<file path="src/rtl/gravador_sequencia_pkg.sv">
// Shared types and width helpers for the note sequence recorder.
// States, the rest code and width functions live here.
package gravador_pkg;

    typedef enum logic [1:0] {
        OCIOSO   = 2'd0,
        GRAVANDO = 2'd1,
        BUSCA    = 2'd2,
        REPRODUZ = 2'd3
    } estado_t;

    localparam int NOTA_PAUSA = 0;

    function automatic int largura_nota(input int teclas);
        return $clog2(teclas + 1);
    endfunction

    function automatic int largura_end(input int prof);
        return $clog2(prof);
    endfunction

endpackage

</file>
<file path="src/rtl/gravador_sequencia_if.sv">


interface ram_eventos_if #(
    parameter int AW = 8,
    parameter int DW = 8
);
    logic          we;
    logic [AW-1:0] waddr;
    logic [DW-1:0] wdata;
    logic [AW-1:0] raddr;
    logic [DW-1:0] rdata;

    modport master (
        output we, waddr, wdata, raddr,
        input  rdata
    );

    modport slave (
        input  we, waddr, wdata, raddr,
        output rdata
    );
endinterface

</file>
<file path="src/rtl/gravador_sequencia_ram.sv">
// Event store: one write port, registered read, no reset so that
// recorded contents survive a reset.
module ram_eventos_sync #(
    parameter int PROFUNDIDADE = 256,
    parameter int LARGURA      = 8
) (
    input logic            clock,
    ram_eventos_if.slave   bus
);
    logic [LARGURA-1:0] mem [PROFUNDIDADE];

    always_ff @(posedge clock) begin
        if (bus.we)
            mem[bus.waddr] <= bus.wdata;
        bus.rdata <= mem[bus.raddr];
    end
endmodule

</file>
<file path="src/rtl/gravador_sequencia.sv">
// Piano key sequence recorder/player, events stored as {code, ticks}.
// Define GRAVADOR_SEQUENCIA_LOOP_EN to loop playback until para.
module gravador_sequencia
    import gravador_pkg::*;
#(
    parameter  int NUM_TECLAS    = 13,
    parameter  int PROFUNDIDADE  = 256,
    parameter  int LARGURA_TEMPO = 4,
    localparam int NW = largura_nota(NUM_TECLAS),
    localparam int AW = largura_end(PROFUNDIDADE),
    localparam int CW = AW + 1
) (
    input  logic                  clock,
    input  logic                  reset,
    input  logic [NUM_TECLAS-1:0] teclas,
    input  logic                  tick,
    input  logic                  grava,
    input  logic                  toca,
    input  logic                  para,
    output logic [NW-1:0]         nota_out,
    output logic                  nota_valida,
    output logic [1:0]            estado,
    output logic [CW-1:0]         num_eventos,
    output logic                  cheio,
    output logic                  saturou,
    output logic                  fim_reproducao
);
    localparam int LT = LARGURA_TEMPO;
    localparam int DW = NW + LT;

    localparam logic [LT-1:0] DUR_MAX  = '1;
    localparam logic [LT-1:0] DUR_ZERO = '0;
    localparam logic [LT-1:0] DUR_UM   = LT'(1);
    localparam logic [CW-1:0] NUM_UM   = CW'(1);
    localparam logic [CW-1:0] NUM_ZERO = '0;
    localparam logic [CW-1:0] NUM_CHEIO = CW'(PROFUNDIDADE);
    localparam logic [NW-1:0] PAUSA    = NW'(NOTA_PAUSA);

    estado_t       estado_q, estado_d;
    logic [NW-1:0] nota_q, nota_d;
    logic [LT-1:0] dur_q, dur_d;
    logic [LT-1:0] cnt_q, cnt_d;
    logic [AW-1:0] end_q, end_d;
    logic [CW-1:0] num_q, num_d;
    logic          cheio_q, cheio_d;
    logic          sat_q, sat_d;
    logic          fim_q, fim_d;

    logic [NW-1:0] codigo;
    logic [LT-1:0] dur_ef;
    logic [LT-1:0] cnt_inc;
    logic [CW-1:0] num_inc;
    logic [CW-1:0] end_inc;
    logic [NW-1:0] nota_lida;
    logic [LT-1:0] dur_lida;

    ram_eventos_if #(.AW(AW), .DW(DW)) ram_bus ();

    ram_eventos_sync #(
        .PROFUNDIDADE (PROFUNDIDADE),
        .LARGURA      (DW)
    ) u_ram (
        .clock (clock),
        .bus   (ram_bus.slave)
    );

    // Lowest asserted key wins.
    always_comb begin
        codigo = PAUSA;
        for (int i = NUM_TECLAS - 1; i >= 0; i--)
            if (teclas[i])
                codigo = NW'(i + 1);
    end

    always_comb begin
        dur_ef = dur_q;
        if (tick && dur_q != DUR_MAX)
            dur_ef = dur_q + DUR_UM;
    end

    assign cnt_inc   = cnt_q + DUR_UM;
    assign num_inc   = num_q + NUM_UM;
    assign end_inc   = {1'b0, end_q} + NUM_UM;
    assign nota_lida = ram_bus.rdata[DW-1:LT];
    assign dur_lida  = ram_bus.rdata[LT-1:0];

    assign ram_bus.raddr = end_q;
    assign ram_bus.waddr = num_q[AW-1:0];
    assign ram_bus.wdata = {nota_q, dur_ef};

    always_comb begin
        estado_d   = estado_q;
        nota_d     = nota_q;
        dur_d      = dur_q;
        cnt_d      = cnt_q;
        end_d      = end_q;
        num_d      = num_q;
        cheio_d    = cheio_q;
        sat_d      = sat_q;
        fim_d      = 1'b0;
        ram_bus.we = 1'b0;
        unique case (estado_q)
            OCIOSO: begin
                if (para) begin
                    estado_d = OCIOSO;
                end else if (grava) begin
                    estado_d = GRAVANDO;
                    num_d    = NUM_ZERO;
                    cheio_d  = 1'b0;
                    sat_d    = 1'b0;
                    nota_d   = codigo;
                    dur_d    = DUR_ZERO;
                end else if (toca) begin
                    if (num_q == NUM_ZERO) begin
                        fim_d = 1'b1;
                    end else begin
                        estado_d = BUSCA;
                        end_d    = '0;
                    end
                end
            end
            GRAVANDO: begin
                if (tick && dur_q == DUR_MAX)
                    sat_d = 1'b1;
                if (para) begin
                    if (dur_ef != DUR_ZERO && !cheio_q) begin
                        ram_bus.we = 1'b1;
                        num_d      = num_inc;
                        cheio_d    = (num_inc == NUM_CHEIO);
                    end
                    estado_d = OCIOSO;
                end else if (codigo != nota_q) begin
                    // A zero-length event is simply replaced.
                    if (dur_ef != DUR_ZERO) begin
                        ram_bus.we = 1'b1;
                        num_d      = num_inc;
                        if (num_inc == NUM_CHEIO) begin
                            cheio_d  = 1'b1;
                            estado_d = OCIOSO;
                        end
                    end
                    nota_d = codigo;
                    dur_d  = DUR_ZERO;
                end else begin
                    dur_d = dur_ef;
                end
            end
            BUSCA: begin
                if (para) begin
                    estado_d = OCIOSO;
                end else begin
                    estado_d = REPRODUZ;
                    cnt_d    = DUR_ZERO;
                end
            end
            REPRODUZ: begin
                if (para) begin
                    estado_d = OCIOSO;
                end else if (tick) begin
                    if (cnt_inc == dur_lida) begin
                        estado_d = BUSCA;
                        if (end_inc == num_q) begin
`ifdef GRAVADOR_SEQUENCIA_LOOP_EN
                            end_d = '0;
`else
                            estado_d = OCIOSO;
                            fim_d    = 1'b1;
`endif
                        end else begin
                            end_d = end_inc[AW-1:0];
                        end
                    end else begin
                        cnt_d = cnt_inc;
                    end
                end
            end
        endcase
    end

    always_ff @(posedge clock or negedge reset) begin
        if (!reset) begin
            estado_q <= OCIOSO;
            nota_q   <= PAUSA;
            dur_q    <= DUR_ZERO;
            cnt_q    <= DUR_ZERO;
            end_q    <= '0;
            num_q    <= NUM_ZERO;
            cheio_q  <= 1'b0;
            sat_q    <= 1'b0;
            fim_q    <= 1'b0;
        end else begin
            estado_q <= estado_d;
            nota_q   <= nota_d;
            dur_q    <= dur_d;
            cnt_q    <= cnt_d;
            end_q    <= end_d;
            num_q    <= num_d;
            cheio_q  <= cheio_d;
            sat_q    <= sat_d;
            fim_q    <= fim_d;
        end
    end

    assign estado         = estado_q;
    assign nota_valida    = (estado_q == REPRODUZ);
    assign nota_out       = nota_valida ? nota_lida : PAUSA;
    assign num_eventos    = num_q;
    assign cheio          = cheio_q;
    assign saturou        = sat_q;
    assign fim_reproducao = fim_q;
endmodule

</file>
<file path="config.mk">
export PLATFORM = asap7
export DESIGN_NAME = gravador_sequencia
export DESIGN_NICKNAME = d
export VERILOG_FILES = /design/src/rtl/gravador_sequencia_pkg.sv /design/src/rtl/gravador_sequencia_if.sv /design/src/rtl/gravador_sequencia_ram.sv /design/src/rtl/gravador_sequencia.sv
export SDC_FILE = /design/constraint.sdc
export NUM_CORES = 2
export LEC_CHECK = 0
export ABC_AREA = 1
export BUFFER_PORTS_ARGS = -buffer_cell BUFx2_ASAP7_75t_R
export CAP_MARGIN = 20
export CORE_MARGIN = 1.5
export CORE_UTILIZATION = 41
export CORNER = BC
export CTS_BUF_LIST = BUFx4_ASAP7_75t_R
export DETAILED_ROUTE_END_ITERATION = 7
export GPL_ROUTABILITY_DRIVEN = 0
export PLACE_DENSITY = 0.7
export SLEW_MARGIN = 20
export SYNTH_ARGS = -nofsm -noshare
export SYNTH_HDL_FRONTEND = slang
export SYNTH_HIERARCHICAL = 1
export SYNTH_MINIMUM_KEEP_SIZE = 0
export SYNTH_SLANG_ARGS = --single-unit
</file>
<file path="constraint.sdc">
# times in ps, capacitances in fF
create_clock -name clock -period 459 [get_ports clock]
set_clock_uncertainty 10 [all_clocks]
set_input_delay 22.95 -clock clock [delete_from_list [all_inputs] [get_ports clock]]
set_output_delay 22.95 -clock clock [all_outputs]
set_load 5 [all_outputs]
</file>
==> results.sh <==
export IMPL_worst_slew_pin_transition_ps=260
export IMPL_drtPass1Iterations=4
export IMPL_detailroute_wirelength_m4_microns=4120
export IMPL_postSynth_asyncResetShare_pct=1.63
export IMPL_setup_tns_final_ps=0
export IMPL_p_int_mw=13.3
export IMPL_dpl_cell_count=12751
export IMPL_cts_hold_buffers_added=126
export IMPL_most_repeated_cell_in_the_gate_level_netlist_after_synthesis="NOR2x1_ASAP7_75t_R"
export IMPL_share_clk_of_total_power_pct=23.5
export IMPL_design_area_sq_um=1610
export IMPL_post_route_min_period_ps=445
export IMPL_synthesis_warning_total=33
export IMPL_numPortBuffers=37
export IMPL_worstReg2RegEnd="u_ram/bus.rdata[0]"
export IMPL_clk_latency_ps=115
export IMPL_diode_count=0
export IMPL_yosys_register_bits=2090
export IMPL_synth_cell_area_sq_um=1550
export IMPL_m2Wirelength_microns=14200
export IMPL_first_pass_grt_wire_length_microns=54400
export IMPL_power_switching_mw=9.01
export IMPL_die_y_microns=64.6
export IMPL_maxSlewViolCount=0
export IMPL_ant_nets=0
export IMPL_timing_rr_start="end_q[0]"
export IMPL_cts_inserted_buffers=362
export IMPL_netlist_cell_type_count=39
export IMPL_first_global_vias=90865
export IMPL_synth_top_cell_by_area="DFFHQNx1_ASAP7_75t_R"
export IMPL_dpl_instance_area_sq_um=1540
export IMPL_worst_hold_path_type="in -> async"
export IMPL_fraction_of_final_layout_cells_sized_beyond_drive_strength_1_pct=20.5
export IMPL_ioPinCount=38
export IMPL_synthesis_instances=12486
export IMPL_r2r_setup_slack_ps=14
export IMPL_slew_headroom_pct=18.6
export IMPL_hold_worst_slack_ps=20.0
export IMPL_totalPowerFinal_mw=22.3
export IMPL_detailroute_wirelength_m3_microns=18100
export IMPL_outcome="completed"
export IMPL_synth_seq_area_share_pct=39.4
export IMPL_drc_errors=0
export IMPL_synth_area_leaders="DFFHQNx1_ASAP7_75t_R, NOR2x1_ASAP7_75t_R, AO21x1_ASAP7_75t_R"
export IMPL_crit_path_end_kind="flip-flop"
export IMPL_pwr_density_cell_nw_per_um2=13900
export IMPL_global_route_usage_total_pct=10.4
export IMPL_finalWirelength_microns=37100
export IMPL_timing_final_hold_violations=0
export IMPL_timing_worst_setup_path_type="reg -> reg"
export IMPL_share_seq_of_total_power_pct=32.5
export IMPL_detailed_place_hpwl_microns=23300
export IMPL_critical_path_required_ps=548
export IMPL_largest_net_degree_at_the_start_of_global_routing=86
export IMPL_floorplan_die_area_sq_um=4170
export IMPL_final_nets=12580
export IMPL_combPwrFrac_pct=44.1
export IMPL_tritoncts="done"
export IMPL_final_setup_viol_count=0
export IMPL_rr_worst_depth=12
export IMPL_cts_sink_cnt=2090
export IMPL_max_cap_viol_count=0
export IMPL_drt_initial_drc_count=1770
export IMPL_dominantRegCellSynth="DFFHQNx1_ASAP7_75t_R"
export IMPL_htree_levels=5
export IMPL_cts_max_path_buffers=4
export IMPL_netlist_area_leader_share_pct=38.6
export IMPL_unrepaired_setup_endpoints_after_global_routing="no"
export IMPL_finished_layout_cells=13454
export IMPL_area_growth_syn_to_layout_pct=3.54
export IMPL_clockRootBuffer="BUFx4_ASAP7_75t_R"
export IMPL_rows=227
export IMPL_postCtsSetupBuffers=0
export IMPL_synth_common_cells="NOR2x1_ASAP7_75t_R, DFFHQNx1_ASAP7_75t_R, AO21x1_ASAP7_75t_R, NAND2x1_ASAP7_75t_R, OA21x2_ASAP7_75t_R"
export IMPL_crit_start="end_q[0]"
export IMPL_crit_start_category="flip-flop"
export IMPL_gr_total_overflow=0
export IMPL_crit_arrival_ps=534
export IMPL_num_vias=106357
export IMPL_route_detailed_wl_per_inst_microns=2.76
export IMPL_syn_mean_instance_area_sq_um=0.124
export IMPL_fp_coreArea_sq_um=3770
export IMPL_max_vdd_ir_drop_mv=6.29
export IMPL_cts_resized=0
export IMPL_path_max_fanout=66
export IMPL_min_period_over_period_pct=97.0
export IMPL_clock_fmax_ghz=2.25
export IMPL_static_leakage_power_nw=1100
export IMPL_power_switching_share_pct=40.4
export IMPL_fp_dieW_microns=64.6
export IMPL_floorplan_initialDensity_pct=41.2
export IMPL_avgViaCountPerCell=7.91
export IMPL_worst_setup_hold_path_clk_slew_ps=14
[cell families after synthesis]
group / Yosys count / synth area share [%]
AO/OA/AOI/OAI: 4405 / 29.4
XOR/XNOR: 24 / 0.251
buffers and inverters: 2126 / 8.92
flip-flops: 2090 / 39.4
other: 1 / 0.00282
AND/OR/NAND/NOR: 3840 / 22.0
[worst max-delay path: stages, from the launching register on]
cell and delay [ps]:
DFFASRHQNx1_ASAP7_75t_R 66, INVx3_ASAP7_75t_R 47, INVx13_ASAP7_75t_R 29, BUFx24_ASAP7_75t_R 35, NAND2x1_ASAP7_75t_R 31, NAND2x1_ASAP7_75t_R 11
AOI21x1_ASAP7_75t_R 12, OAI21x1_ASAP7_75t_R 15, AOI21x1_ASAP7_75t_R 20, NOR3x1_ASAP7_75t_R 19, NOR2x1_ASAP7_75t_R 19, OAI21x1_ASAP7_75t_R 11
NAND2x1_ASAP7_75t_R 16
[per-layer routing]
| metal | vias to the layer above | track usage (%) | share of wire, % |
|---|---|---|---|
| M1 | 40339 | - | - |
| M2 | 59341 | 25.1 | 38 |
| M4 | 626 | 2.34 | 11 |
| M3 | 6049 | 21.3 | 49 |
| M5 | 2 | 1.45 | 1.9 |
| M7 | - | 0 | 0 |
| M6 | 0 | 0 | 0 |
[cell usage in the layout (no fill, tap or decap), types with 340 or more instances in the layout]
cell type             instances
NAND2x1_ASAP7_75t_R        1553
AO21x1_ASAP7_75t_R         1607
OAI21x1_ASAP7_75t_R        1071
NOR2x1_ASAP7_75t_R         2076
BUFx3_ASAP7_75t_R           382
AOI21x1_ASAP7_75t_R         340
INVx1_ASAP7_75t_R          1108
DFFHQNx1_ASAP7_75t_R       2056
BUFx4_ASAP7_75t_R           513
OA21x2_ASAP7_75t_R         1229
[stage by stage]
step	worst slack (ps)	utilization, %
2_1_floorplan	107	-
3_3_place_gp	42.7	40.9
3_5_place_dp	46.0	40.9
4_1_cts	56.7	42.6
5_1_grt	18.4	42.7
6_report	13.9	42.7
[registers in the layout (all words and copies together), names as in the netlist]
register,count
fim_reproducao,1
end_q,8
estado,2
cheio,1
nota_q,4
saturou,1
dur_q,4
cnt_q,4
u_ram/mem,2048
u_ram/bus.rdata,8
num_eventos,9
[final cells by class]
| type | count | area, sq um |
|---|---|---|
| Tie cell | 34 | 1.49 |
| Fill cell | 18592 | 2160 |
| Inverter | 1133 | 50.7 |
| Clock inverter | 61 | 3.70 |
| Sequential cell | 2090 | 612 |
| Multi-Input combinational cell | 8269 | 802 |
| Clock buffer | 513 | 52.4 |
| Timing Repair Buffer | 671 | 65.4 |
| Tap cell | 683 | 19.9 |
[worst max-delay path by stage]
stage / cells past startpoint / slack (ps) / end
floorplan: 19 / 107 / u_ram/mem[191][6]
CTS: 13 / 57 / u_ram/bus.rdata[3]
detailed placement: 19 / 46 / u_ram/mem[122][0]
finish: 12 / 14 / u_ram/bus.rdata[0]
global placement: 18 / 43 / u_ram/mem[122][3]
global route: 12 / 18 / u_ram/bus.rdata[6]
[power by group through the flow]
stage	registers (mW)	clock network, mW	logic, mW
final	7.24	5.23	9.82
after detailed placement	7.47	0	9.62
after CTS	7.24	5.24	9.68
after global routing	7.24	5.50	10.1
after floorplan	7.45	0	8.15
after global placement	7.48	0	9.59
Note: power is estimated with default switching activity, not from simulation.
